$ cat src/rtl/pipe_ctrl_pkg.sv
// Shared types and defaults for the pipeline stall/flush controller.
package pipe_ctrl_pkg;

  typedef enum logic {
    RUN    = 1'b0,
    HALTED = 1'b1
  } ctrl_state_t;

  localparam int CNT_W_DFLT = 32;

endpackage

$ cat src/rtl/sat_counter.sv
// Saturating up-counter: adds one per cycle while inc is high and sticks at all-ones.
// Registered output, async active-low clear.
module sat_counter #(
  parameter int W = 32
) (
  input  logic         clk,
  input  logic         rst_n,
  input  logic         inc,
  output logic [W-1:0] q
);

  logic [W-1:0] cnt_q, cnt_d;

  always_comb begin
    cnt_d = cnt_q;
    if (inc && (cnt_q != {W{1'b1}})) begin
      cnt_d = cnt_q + W'(1);
    end
  end

  always_ff @(posedge clk or negedge rst_n) begin
    if (!rst_n) begin
      cnt_q <= '0;
    end else begin
      cnt_q <= cnt_d;
    end
  end

  assign q = cnt_q;

endmodule

$ cat src/rtl/pipe_stall_ctrl.sv
// Stall/flush controller: PC, IF/ID and ID/EX enables/clears, RUN/HALTED FSM, perf counters.
// Controls are combinational on state, inputs and rst_n; counters and halted lag one edge.
module pipe_stall_ctrl
  import pipe_ctrl_pkg::*;
#(
  parameter int CNT_W = CNT_W_DFLT
) (
  input  logic             clk,
  input  logic             rst_n,
  input  logic             conflict,
  input  logic             ex_redirect,
  input  logic             halt_req,
  input  logic             resume,
  output logic             pc_en,
  output logic             if_id_en,
  output logic             if_id_clr,
  output logic             id_ex_clr,
  output logic             halted,
  output logic [CNT_W-1:0] cycle_cnt,
  output logic [CNT_W-1:0] stall_cnt,
  output logic [CNT_W-1:0] flush_cnt
);

  ctrl_state_t state_q, state_d;
  logic        resume_q;
  logic        res_edge;
  logic        run_inc, stall_inc, flush_inc;

  assign res_edge = resume & ~resume_q;

  always_ff @(posedge clk or negedge rst_n) begin
    if (!rst_n) begin
      state_q  <= RUN;
      resume_q <= 1'b0;
    end else begin
      state_q  <= state_d;
      resume_q <= resume;
    end
  end

  always_comb begin
    state_d   = state_q;
    pc_en     = 1'b1;
    if_id_en  = 1'b1;
    if_id_clr = 1'b0;
    id_ex_clr = 1'b0;
    run_inc   = 1'b0;
    stall_inc = 1'b0;
    flush_inc = 1'b0;

    if (!rst_n) begin
      // Reset override holds fetch and bubbles both stage registers.
      pc_en     = 1'b0;
      if_id_en  = 1'b0;
      if_id_clr = 1'b1;
      id_ex_clr = 1'b1;
    end else if (state_q == HALTED) begin
      pc_en     = 1'b0;
      if_id_en  = 1'b0;
      id_ex_clr = 1'b1;
      if (res_edge) begin
        state_d = RUN;
      end
    end else begin
      run_inc = 1'b1;
      if (halt_req) begin
        state_d   = HALTED;
        pc_en     = 1'b0;
        if_id_en  = 1'b0;
        id_ex_clr = 1'b1;
      end else if (ex_redirect) begin
        // Redirect beats conflict: the stalled instruction is on the wrong path.
        if_id_clr = 1'b1;
        id_ex_clr = 1'b1;
        flush_inc = 1'b1;
      end else if (conflict) begin
        pc_en     = 1'b0;
        if_id_en  = 1'b0;
        id_ex_clr = 1'b1;
        stall_inc = 1'b1;
      end
    end
  end

  assign halted = rst_n & (state_q == HALTED);

  sat_counter #(.W(CNT_W)) u_cycle_cnt (
    .clk   (clk),
    .rst_n (rst_n),
    .inc   (run_inc),
    .q     (cycle_cnt)
  );

  sat_counter #(.W(CNT_W)) u_stall_cnt (
    .clk   (clk),
    .rst_n (rst_n),
    .inc   (stall_inc),
    .q     (stall_cnt)
  );

  sat_counter #(.W(CNT_W)) u_flush_cnt (
    .clk   (clk),
    .rst_n (rst_n),
    .inc   (flush_inc),
    .q     (flush_cnt)
  );

endmodule
$ cat config.mk
export PLATFORM = ihp-sg13g2
export DESIGN_NAME = pipe_stall_ctrl
export DESIGN_NICKNAME = d
export VERILOG_FILES = /design/src/rtl/pipe_ctrl_pkg.sv /design/src/rtl/sat_counter.sv /design/src/rtl/pipe_stall_ctrl.sv
export SDC_FILE = /design/constraint.sdc
export NUM_CORES = 1
export LEC_CHECK = 0
export BUFFER_PORTS_ARGS = -buffer_cell sg13g2_buf_2
export CAP_MARGIN = 20
export CORE_MARGIN = 20
export CORE_UTILIZATION = 30
export CTS_BUF_LIST = sg13g2_buf_4
export CTS_CLUSTER_DIAMETER = 120
export DETAILED_ROUTE_END_ITERATION = 8
export PLACE_DENSITY_LB_ADDON = 0.25
export SLEW_MARGIN = 25
export SYNTH_ARGS = -nofsm -noshare
export SYNTH_HDL_FRONTEND = slang
export SYNTH_SLANG_ARGS = --single-unit
$ cat constraint.sdc
create_clock -name clk -period 3.95 [get_ports clk]
set_clock_uncertainty 0.05 [all_clocks]
set_input_delay 0.1975 -clock clk [delete_from_list [all_inputs] [get_ports clk]]
set_output_delay 0.1975 -clock clk [all_outputs]
set_load 0.01 [all_outputs]
## Word level (Yosys, flattened, before mapping)

Cells that the tools add are included.

| operators by class | value |
|---|---|
| equality and inequality tests | 3 |
| mux-type cells | 24 |
| $add $sub $neg | 3 |
| magnitude comparators | 0 |
| shifts and indexed selects | 0 |
| bitwise gates (word level) | 3 |
| reduce and logical (&&, ||, !) cells | 3 |
| multipliers | 0 |
| divide/modulo/power cells | 0 |

Operator list:

| cell | count |
|---|---|
| $add 32x1->32 const B | 3 |
| $ne 32x32->1 const B | 3 |
| $mux 1 | 24 |
| $logic_and 1x1->1 | 3 |
| $and 1x1->1 | 2 |
| $not 1->1 | 1 |

| word-level totals | value |
|---|---|
| bits in read-only memories | 0 |
| logic and storage cells | 41 |
| memories kept | 0 |
| output and inout bits | 101 |
| register bits after elaboration | 98 |
| RAM bits | 0 |
| bits in latches | 0 |

## Logic depth before layout (Yosys ltp)

Gate-level depths: netlist (run 1).

| depth | value |
|---|---|
| depth after elaboration | 6 |
| depth in mapped cells | 8 |
| depth with buffers taken out | 5 |

## Hierarchy

A second synthesis (run 1) with hierarchy kept.

| unflattened totals | value |
|---|---|
| cells, all modules | 468 |
| area, all modules | 8,625.5 µm² |

Modules (own cells, without submodules):

| module | seq. area each (µm²) | area an instance (µm²) | cells each | times used |
|---|---|---|---|---|
| sat_counter | 1,567.6 | 2,794.1 | 150 | 3 |
| pipe_stall_ctrl | 98.0 | 243.1 | 18 | 1 |

## Worst setup path before layout (run 1)

No wires, ideal clock.

| timing | value |
|---|---|
| kind | flip-flop to flip-flop |
| from | register u_cycle_cnt.cnt_q[8] (netlist: u_cycle_cnt.q[8]) |
| to | register u_cycle_cnt.cnt_q[29] (netlist: u_cycle_cnt.q[29]) |
| stages on the path, launching flop included | 6 |
| data arrival time | 1,181 ps |
| setup time | 124 ps |
| path buffers | 0 |
| data required time | 3,776 ps |
| path slack | 2,595 ps |
| path through | dfrbpq_1 and4_2 nand4_1 nor4_2 nand4_1 xnor2_1 |

| between the ends | value |
|---|---|
| longest elaborated chain between the ends | 2 |
| elaborated cells between the ends (all ways) | 3 |
| classes of those cells | 1 x add/sub; 1 x eq/ne; 1 x reduce/logical |

Ends and longest elaborated chain:

| element | RTL line | text |
|---|---|---|
| from (decl) | sat_counter.sv:12 | `logic [W-1:0] cnt_q, cnt_d;` |
| from (signal assigned) | sat_counter.sv:25 | `cnt_q <= cnt_d;` |
| parallel branches: the longest is 2 deep, another holds $add 32x1->32 | n/a |  |

Parallel ways; which one is timed is not known.
A chain may end at the register's enable or synchronous reset.

## Worst setup path in the final report (run 1)

| timing | value |
|---|---|
| from | register state_q |
| to | register u_flush_cnt.cnt_q[28] (netlist: u_flush_cnt.q[28]) |

| between the ends | value |
|---|---|
| longest elaborated chain between the ends | 3 |

Ends and longest elaborated chain:

| element | RTL line | text |
|---|---|---|
| from (decl) | pipe_stall_ctrl.sv:24 | `ctrl_state_t state_q, state_d;` |
| from (signal assigned) | pipe_stall_ctrl.sv:36 | `state_q <= state_d;` |
| $mux 1 | pipe_stall_ctrl.sv:57 | `end else if (state_q == HALTED) begin` |
| $mux 1 | pipe_stall_ctrl.sv:51 | `if (!rst_n) begin` |
| $logic_and 1x1->1 | sat_counter.sv:16 | `if (inc && (cnt_q != {W{1'b1}})) begin` |
| to (signal assigned) | sat_counter.sv:25 |  |
| to (decl) | sat_counter.sv:12 |  |

No other way between the ends.

==> results of run 1 <==
through the flow:
stage / hold slack [ns] / power, µW / instance area (µm²)
6_report: 0.0855 / 2000 / 9830
5_1_grt: 0.0546 / 2090 / 9830
4_1_cts: 0.0542 / 2030 / 9830
3_3_place_gp: 0.226 / 1630 / 9490
3_5_place_dp: 0.231 / 1640 / 9490
2_1_floorplan: 0.180 / 1540 / 8540
sequential cells by signal, indices dropped and copies added (netlist names):
register,flops
state_q,1
u_flush_cnt.q,32
resume_q,1
u_cycle_cnt.q,32
u_stall_cnt.q,32
worst register-to-register path, delay by kind of cell, from the launching register on:
family           cells  stage delay [ns]
AND/OR/NAND/NOR      4             1.37
flip-flops           1             0.20
XOR/XNOR             1             0.14
path summary, 6_finish.rpt:
| check | startpoint | endpoint | slack, ns | cells after the start |
|---|---|---|---|---|
| setup / recovery | state_q | u_flush_cnt.q[28] | 2.06 | 5 |
| min in group asynchronous | rst_n | u_flush_cnt.q[15] | 0.24 | 2 |
| hold / removal | halt_req | state_q | 0.09 | 3 |
| hold reg to reg | u_flush_cnt.q[26] | u_flush_cnt.q[26] | 0.24 | 1 |
| max in group asynchronous | rst_n | u_cycle_cnt.q[14] | 2.32 | 8 |
| setup reg to reg | state_q | u_flush_cnt.q[28] | 2.06 | 5 |
logic make-up (layout without fill, tap and decap cells):
kind of cell	Yosys count	count (layout)	share of synthesized area
muxes	5	5	0.0106
AOI/OAI and AO/OA	16	16	0.0181
xor gates and xnor gates	82	82	0.139
and+or+nand+nor	207	207	0.240
buffers and inverters	36	176	0.0304
DFF	98	98	0.562
repair_timing:
| action | in CTS | in global routing |
|---|---|---|
| endpoints found under the hold margin | 1 | 0 |
| resized for setup | 0 | 0 |
| hold buffers | 1 | 0 |
final cells by class:
type                    count  area (µm²)
multi-input cells         310        3480
clock inverters            14        76.2
repair buffers            131        1150
clock buffers              17         247
flip-flops and latches     98        4800
inverters                  14        76.2
fillers                  1751       17600
cells in the final DEF, fill, tap and decap left out, types with 2 or more instances in the layout:
cell type,netlist,routed
o21ai_1,2,2
a21oi_1,11,11
nand2_1,31,31
dfrbpq_1,98,98
nand3_1,48,48
nor4_2,4,4
inv_1,14,28
mux2_1,5,5
buf_4,1,17
xor2_1,18,18
xnor2_1,64,64
and3_1,8,8
nor3_2,3,3
buf_1,12,24
nor2_1,17,17
a21o_1,2,2
nand3b_1,2,2
or2_1,4,4
and2_1,18,18
nand4_1,31,31
buf_2,9,106
nand2b_1,5,5
nor4_1,7,7
and4_1,11,11
nor3_1,13,13
cell usage after synthesis:
library cell / n / area share
nand3b_1: 2 / 0.0030
nand2_1: 31 / 0.026
xnor2_1: 64 / 0.11
nand4_1: 31 / 0.040
o21ai_1: 2 / 0.0021
and4_1: 11 / 0.019
buf_1: 12 / 0.010
or4_1: 1 / 0.0017
xor2_1: 18 / 0.031
and3_1: 8 / 0.012
buf_2: 9 / 0.0096
or2_1: 4 / 0.0042
nand3_1: 48 / 0.051
a22oi_1: 1 / 0.0013
a21o_1: 2 / 0.0030
nor2b_1: 1 / 0.0011
dfrbpq_1: 98 / 0.56
a21oi_1: 11 / 0.012
buf_4: 1 / 0.0017
nor4_1: 7 / 0.0089
nand2b_1: 5 / 0.0053
nor2_1: 17 / 0.014
or3_1: 1 / 0.0015
and2_1: 18 / 0.019
inv_1: 14 / 0.0089
and4_2: 1 / 0.0019
nor3_1: 13 / 0.014
nor4_2: 4 / 0.010
mux2_1: 5 / 0.011
nor3_2: 3 / 0.0057
nor2_2: 1 / 0.0013
metal layers:
metal	track usage	vias up	wire, µm
Metal4	0	7	110
Metal5	0	-	45
Metal3	0.0871	35	7750
Metal2	0.135	1576	9340
Metal1	-	1885	-
report_power, final:
group | internal (µW) | total [µW] | switching [µW]
Combinational | 68.4 | 147 | 78.8
Clock | 168 | 392 | 223
Sequential | 1410 | 1460 | 49.4
Total | 1650 | 2000 | 351
==> impl_results.md, run 1 <==
- Dpl hpwl: approximately 14 mm
- Worst slack at placement: approximately 2.0 ns
- Layout cell share with drive strength beyond 1: 0.226
- Min cycle time layout: roughly 1.9 ns
- # port buffers: ~110
- Pins Over Slew Limit: 0
- Core ar.: between 20000 and 30000 µm²
- Max Freq: 528 MHz
- Cell family contributing the most delay on the critical path: simple AND/OR/NAND/NOR gates
- Worst-Skew Late Latency: between 0.3 and 0.4 ns
- Crit path arrival time: 2.02 ns
- Post-synthesis cell type count: 31
- Least-Margin Pin Slew: roughly 0.45 ns
- Worst min path class: in2reg
- CTS Root Cell: buf_4
- DR WL/cell: ~30 µm
- Pin count of the biggest net entering global routing: 17
- H-tree Lvls: 4
- Setup bufs post-CTS: 0
- Diode count: 0
- Max transition margin: 0.821
- Final cell count without fillers: approximately 600
- Setup TNS: 0 ns
- GRT Residual Overflow: 0
- Static leakage: roughly 1.1 µW
- Fin util: 0.359
- Worst Path Buf+Inv: 0
- CTS tree: built
- Number of global-route vias before repair: 3737
- Final setup viols: 0
- Tot GR Track Use: 0.0544
- P per Cell Area: slightly above 200 nW/µm²
- Synthesized cell area: roughly 8500 µm²
- Synth warnings: 1
- Clock transition at path regs: roughly 0.050 ns
- Final nets: between 500 and 600
- Antenna violations before repair: 0
- Mean Syn Cell Area: 19.2 µm²
- Critical Path RT: 4.08 ns
- DR vias/cell: ~6
- 1st-pass router iterations: 4
- Crit Path Class: reg2reg
- Global-route wire length before repair: ~26 mm
- # rows: between 40 and 50
- Synth Net Count: 450
- Setup crit end kind: flop
- Area growth syn-to-layout: 15.1%
- # DRC: 0
- DRT antenna net count: 0
- Clock Path Buffers: 2
- Maximum vdd drop: 2.19 mV
- RSZ-0062 raised after global routing: false
- Chip width: ~210 µm
- Routed vias: 3503
- CP Max Fanout: 8
- Startpoint Class: flop
- Die Y: 209 µm
- Mapped Cells: approximately 440
- Max Cap Viol: 0
- Pins over their fanout limit: 1
- Routability cong.: around 0.53
- Failing checks: fanout limit
- First DRT Iteration DRCs: between 100 and 150
- Sequential share of the synthesized area: 0.562
- Die area: 43600 µm²
- Critical Path, Cell by Cell: nand2b_1 > nor3_1 > nand3_1 > nor4_1 > xor2_1
- Status: finished with violations
- Inst Count DP: around 550
- Sink Count: around 100
- Final hold violations: 0
- Num CTS Buffers: 17
- Slowest-stage cell, CP: nand3_1
- Final cycle utilization of the critical path: 0.479
- Final worst slack: around 2.1 ns
- Slowest Stage Delay on Critical Path: roughly 0.47 ns
- WL final: roughly 17 mm
- Number of synthesized register bits: roughly 100
- Tap Count: 0
- Starting Density: 0.312
- I/O pins: between 100 and 150
No activity file was read; power rests on OpenSTA's default activity.
==> run 2, diff against run 1 <==
clock period = 1.7 ns   (was 3.95 ns; I/O delays follow)
==> run 2 against run 1 <==
Effect of this change: the flow still finishes with violations (fanout limit); via count increased by 2.9%; clock power increased by 140%; non-clock buffer count increased by 22; critical path type unchanged; register-to-register slack got worse by 1.9 ns; count of clock-buffer cells in the layout unchanged; core utilization increased by 0.70 points; flip-flop and latch count unchanged; sequential power increased by 130%.
==> impl_results.md, run 2 (same netlist as run 1, synthesis figures left out) <==
- Status: finished with violations
- Failing checks: fanout limit
- Most common cell after layout, fill and taps aside: buf_2
- Tot GR Track Use: 0.0551 (+0.000680)
- RSZ-0062 raised after global routing: false
- Reg2reg start: u_flush_cnt.q[2]
- DR WL/cell: 29.2 µm (-1.2%)
- Tap Count: 0 (unchanged)
- Routed vias: 3604 (+2.9%)
- Max Cap Viol: 0 (unchanged)
- CP Max Fanout: 8 (unchanged)
- WL final: 17.7 mm (+2.5%)
- Number of global-route vias before repair: 3897 (+4.3%)
- Min cycle time layout: 1.54 ns (-0.356 ns)
- Worst R2R End: u_flush_cnt.q[28]
- Sink Count: 98 (unchanged)
- Num CTS Buffers: 17 (unchanged)
- Crit Path Class: reg2reg
- First DRT Iteration DRCs: 106 (-24%)
- Pin count of the biggest net entering global routing: 17 (unchanged)
- Setup crit end kind: flop
- Max Freq: 650 MHz (+23%)
- GRT Residual Overflow: 0 (unchanged)
- Worst r2r path cells: 6 (+1)
- Least-Margin Pin Slew: 0.351 ns (-0.0985 ns)
- DRT antenna net count: 0 (unchanged)
- # port buffers: 106 (unchanged)
- Antenna violations before repair: 0 (unchanged)
- Worst slack at placement: 0.142 ns (-1.84 ns)
- Final nets: 600 (+3.8%)
- Global-route wire length before repair: 26.9 mm (+2.6%)
- H-tree Lvls: 4 (unchanged)
- Static leakage: 1.12 µW (-1.1%)
- Chip width: 209 µm (unchanged)
- Worst min path class: in2async
- Pins Over Slew Limit: 0 (unchanged)
- Die Y: 209 µm (unchanged)
- Final cycle utilization of the critical path: 0.904 (+0.425)
- Core ar.: 27400 µm² (unchanged)
- Max transition margin: 0.860 (+0.0393)
- CTS Root Cell: buf_4
- Die area: 43600 µm² (unchanged)
- Pins over their fanout limit: 1 (unchanged)
- 1st-pass router iterations: 6 (+2)
- DR vias/cell: 5.95 (-0.85%)
- Layout cell share with drive strength beyond 1: 0.224 (-0.00160)
- Worst-Skew Late Latency: 0.31 ns (about the same)
- Diode count: 0 (unchanged)
- # DRC: 0 (unchanged)
- Clock Path Buffers: 2 (unchanged)
- Commonest non-fill, non-tap cells in the layout: 109 x buf_2, 98 x dfrbpq_1, 64 x xnor2_1
- Clock transition at path regs: 0.05 ns (about the same)
- Area growth syn-to-layout: 17.4%
- Critical Path RT: 1.84 ns (-2.24 ns)
- Maximum vdd drop: 7.55 mV (+240%)
- Routability cong.: 0.523 (-0.51%)
- Starting Density: 0.312 (unchanged)
- P per Cell Area: 468 nW/µm² (+130%)
- CTS tree: built
- Startpoint Class: flop
- FF-to-FF setup slack: 0.16 ns (-1.89 ns)
- Crit path arrival time: 1.68 ns (-0.34 ns)
- I/O pins: 107 (unchanged)
- # rows: 43 (unchanged)
- Final worst slack: 0.162 ns (-1.89 ns)
- Setup TNS: 0 ns (unchanged)
- Final hold violations: 0 (unchanged)
- Dpl hpwl: 13.9 mm (+2.2%)
- Final setup viols: 0 (unchanged)
- Filler cell count: 1764 (+0.74%)
## run 2: worst max-delay path by stage
stage                       from                 to  depth (start not counted)
3_3_place_gp    u_cycle_cnt.q[8]  u_cycle_cnt.q[29]                          5
5_1_grt         u_flush_cnt.q[0]  u_flush_cnt.q[26]                          6
4_1_cts         u_cycle_cnt.q[8]  u_cycle_cnt.q[25]                          5
2_1_floorplan   u_cycle_cnt.q[8]  u_cycle_cnt.q[29]                          5
6_report        u_flush_cnt.q[2]  u_flush_cnt.q[28]                          6
3_5_place_dp   u_cycle_cnt.q[13]  u_cycle_cnt.q[25]                          5
## run 2: per-stage QoR
step / util / area [µm²] / hold WS, ns / instances / power [µW]
after floorplan: - / 8540 / 0.0672 / 444 / 3570
after global placement: 0.353 / 9660 / 0.143 / 572 / 3800
after detailed placement: 0.353 / 9660 / 0.143 / 572 / 3810
after CTS: 0.366 / 10000 / 0.0610 / 605 / 4740
after global routing: 0.366 / 10000 / 0.0391 / 606 / 4860
final: 0.366 / 10000 / 0.0731 / 606 / 4690
## run 2: cell type report
cell class | count | area, µm² | share of cell area
multi-input combinational | 310 | 3480 | 0.347
timing repair buffer | 153 | 1340 | 0.134
clock inverter | 14 | 76.2 | 0.00760
sequential | 98 | 4800 | 0.479
clock buffer | 17 | 247 | 0.0246
inverter | 14 | 76.2 | 0.00760
## run 2: worst max-delay path, stage by stage, from the launching register on
cell      delay [ns]
dfrbpq_1        0.24
nand4_1         0.22
nor4_2          0.27
nand3_1         0.14
buf_1           0.18
nor4_1          0.20
xor2_1          0.13
## run 2: per-layer routing
metal | GRT usage | routed length (µm) | vias to the layer above
Metal1 | - | - | 1931
Metal2 | 0.130 | 9400 | 1652
Metal3 | 0.0937 | 8230 | 21
Metal4 | 0 | 60 | 0
Metal5 | 0 | 0 | -
## run 2: what timing repair did
| item | in CTS | in global routing |
|---|---|---|
| endpoints found under the setup margin | 0 | 1 |
| hold endpoints to repair | 3 | 0 |
| hold buffers | 2 | 0 |
| resized for setup | 0 | 0 |
| setup buffers | 0 | 1 |
## run 2: power breakdown
part	internal, µW	total (µW)	switching (µW)
logic	166	360	194
clock network	391	940	548
registers	3280	3390	109
total	3840	4690	851
==> run 3, diff against run 2 <==
SYNTH_HIERARCHICAL = 1   (was not set)
==> run 3 against run 2 <==
Effect of this change: critical path depth fell by 1; first-iteration DRC count increased by 110%; core utilization decreased by 0.33 points; worst hold slack better by 0.051 ns; flip-flop and latch count is the same; critical endpoint is now u_flush_cnt/q[2]; die area grew 0.79%; highest routed layer unchanged; synthesized cell count up 5.4%; the flow still finishes with violations (fanout limit).
==> impl_results.md, run 3 <==
- Final hold violations: 0 (unchanged)
- Worst hold slack: 0.124 ns (+0.0513 ns)
- Maximum vdd drop: 5.66 mV (-25%)
- Synth top area cells: dfrbpq_1 56%, xnor2_1 5.0%, mux2_1 4.4%
- CP Max Fanout: 7 (-1)
- Num CTS Buffers: 17 (unchanged)
- Top-count cell post-synth: dfrbpq_1
- Die area: 43900 µm² (+0.79%)
- Tap Count: 0 (unchanged)
- Clock Path Buffers: 2 (unchanged)
- Fin util: 0.363 (-0.00333)
- Pins over their fanout limit: 1 (unchanged)
- DR WL/cell: 28.4 µm (-2.8%)
- GRT Residual Overflow: 0 (unchanged)
- Dpl hpwl: 14.4 mm (+3.4%)
- Least-Margin Pin Slew: 0.317 ns (-0.0343 ns)
- First DRT Iteration DRCs: 227 (+110%)
- Routability cong.: 0.541 (+3.4%)
- Mean Syn Cell Area: 18.4 µm² (-4.2%)
- Most common cell after layout, fill and taps aside: buf_2
- Mapped Cells: 468 (+5.4%)
- Setup TNS: 0 ns (unchanged)
- # rows: 44 (+2.3%)
- CTS Root Cell: buf_4
- Area growth syn-to-layout: 18.2%
- Commonest non-fill, non-tap cells in the layout: 108 x buf_2, 98 x dfrbpq_1, 51 x nand2_1
- Min cycle time layout: 1.56 ns (+0.0181 ns)
- 1st-pass router iterations: 4 (-2)
- Clock transition at path regs: 0.05 ns (about the same)
- H-tree Lvls: 4 (unchanged)
- Max Freq: 643 MHz (-1.2%)
- DRT antenna net count: 0 (unchanged)
- Global-route wire length before repair: 28.0 mm (+4.1%)
- WL final: 18.2 mm (+2.7%)
- Routed vias: 3967 (+10%)
- Share of the synthesized area in the top cell type: 0.557 (-0.00543)
- Filler cell count: 1822 (+3.3%)
- # port buffers: 106 (unchanged)
- Number of synthesized register bits: 98 (unchanged)
- Synth Net Count: 474 (+5.3%)
- DR vias/cell: 6.20 (+4.2%)
- Core ar.: 28100 µm² (+2.6%)
- Critical Path RT: 1.84 ns (about the same)
- # DRC: 0 (unchanged)
- Failing checks: fanout limit
- Pins Over Slew Limit: 0 (unchanged)
- Setup crit end kind: flop
- Max Cap Viol: 0 (unchanged)
- Sequential share of the synthesized area: 0.557 (-0.00543)
- Worst min path class: in2reg
- Ys flop type: dfrbpq_1
- Crit Path Class: reg2reg
- I/O pins: 107 (unchanged)
- Diode count: 0 (unchanged)
- Crit path arrival time: 1.70 ns (+0.02 ns)
- Number of global-route vias before repair: 4011 (+2.9%)
- Synthesized cell area: 8630 µm² (+0.98%)
- Worst-Skew Late Latency: 0.32 ns (about the same)
- Synth warnings: 6 (+5)
- Static leakage: 1.16 µW (+2.8%)
- Sink Count: 98 (unchanged)
- Starting Density: 0.307 (-0.00499)
- Max transition margin: 0.874 (+0.0137)
- Layout cell share with drive strength beyond 1: 0.220 (-0.00411)
- Antenna violations before repair: 0 (unchanged)
- Final Power: 4450 µW (-5.1%)
- Final setup viols: 0 (unchanged)
- Final nets: 634 (+5.7%)
- Placed cell areas: 9750 µm² (+0.98%)
- Chip width: 210 µm (+0.40%)
- RSZ-0062 raised after global routing: false
- Status: finished with violations
- Post-synthesis cell type count: 27 (-13%)
- P per Cell Area: 436 nW/µm² (-6.7%)
- Startpoint Class: flop
- Die Y: 210 µm (+0.40%)
- Pin count of the biggest net entering global routing: 17 (unchanged)
- Final cycle utilization of the critical path: 0.915 (+0.0106)
- CTS tree: built
- Synth top cells by count: 98 x dfrbpq_1, 51 x nand2_1, 39 x nand3_1
- Post-synth top area cell: dfrbpq_1
- Cell area after layout: 10200 µm² (+1.7%)
- Tot GR Track Use: 0.0560 (+0.000913)
==> run 3: area by class of cell <==
| class | count | area, µm² | share of cell area |
|---|---|---|---|
| Multi-Input combinational cell | 339 | 3660 | 0.359 |
| Clock inverter | 14 | 76.2 | 0.00748 |
| Clock buffer | 17 | 247 | 0.0242 |
| Timing Repair Buffer | 145 | 1270 | 0.124 |
| Sequential cell | 98 | 4800 | 0.471 |
| Inverter | 27 | 147 | 0.0144 |
==> run 3: timing repair <==
item                                    4_1_cts  5_1_grt
endpoints found under the hold margin         2        0
resized for setup                             0        3
hold buffers                                  2        0
setup buffers                                 0        7
endpoints found under the setup margin        0       12
==> run 3: cell families after synthesis <==
group	Yosys count	synth area share
AO/OA/AOI/OAI	39	0.0416
XOR/XNOR	45	0.0757
buffers and inverters	31	0.0229
flip-flops	98	0.557
multiplexers	21	0.0442
AND/OR/NAND/NOR	234	0.259
==> run 3: per-layer routing <==
layer | track usage | routed length (µm) | share of wire | vias up
Metal2 | 0.141 | 9910 | 0.55 | 1858
Metal1 | - | - | - | 2068
Metal3 | 0.0884 | 7970 | 0.44 | 41
Metal4 | 0 | 291 | 0.016 | 0
Metal5 | 0 | 0 | 0 | -
==> run 3: per-stage QoR <==
stage,setup WS (ns),instances
detailed placement,0.0512,600
global placement,0.136,600
global route,0.0121,640
finish,0.144,640
floorplan,0.0432,468
CTS,0.0286,633
==> run 3: worst paths after layout <==
| kind | to | depth (start not counted) | slack, ns | start |
|---|---|---|---|---|
| min reg2reg | u_flush_cnt/q[20] | 1 | 0.26 | u_flush_cnt/q[20] |
| max in group asynchronous | u_flush_cnt/q[19] | 5 | 0.60 | rst_n |
| max reg2reg | u_flush_cnt/q[2] | 5 | 0.14 | u_flush_cnt/q[9] |
| min in group asynchronous | u_cycle_cnt/q[0] | 2 | 0.16 | rst_n |
| max | u_flush_cnt/q[2] | 5 | 0.14 | u_flush_cnt/q[9] |
| min | u_stall_cnt/q[1] | 5 | 0.12 | ex_redirect |
==> run 3: critical path, stage by stage (launching register included) <==
cell and delay, ns:
dfrbpq_1 0.25, nand4_1 0.31, or3_2 0.28, or4_1 0.32
nor2b_1 0.13, xor2_1 0.09
==> run 3: power by group <==
part | total [µW] | internal (µW) | switching [µW]
sequential | 3280 | 3180 | 98.2
clock | 924 | 391 | 532
combinational | 240 | 114 | 126
total | 4450 | 3690 | 756
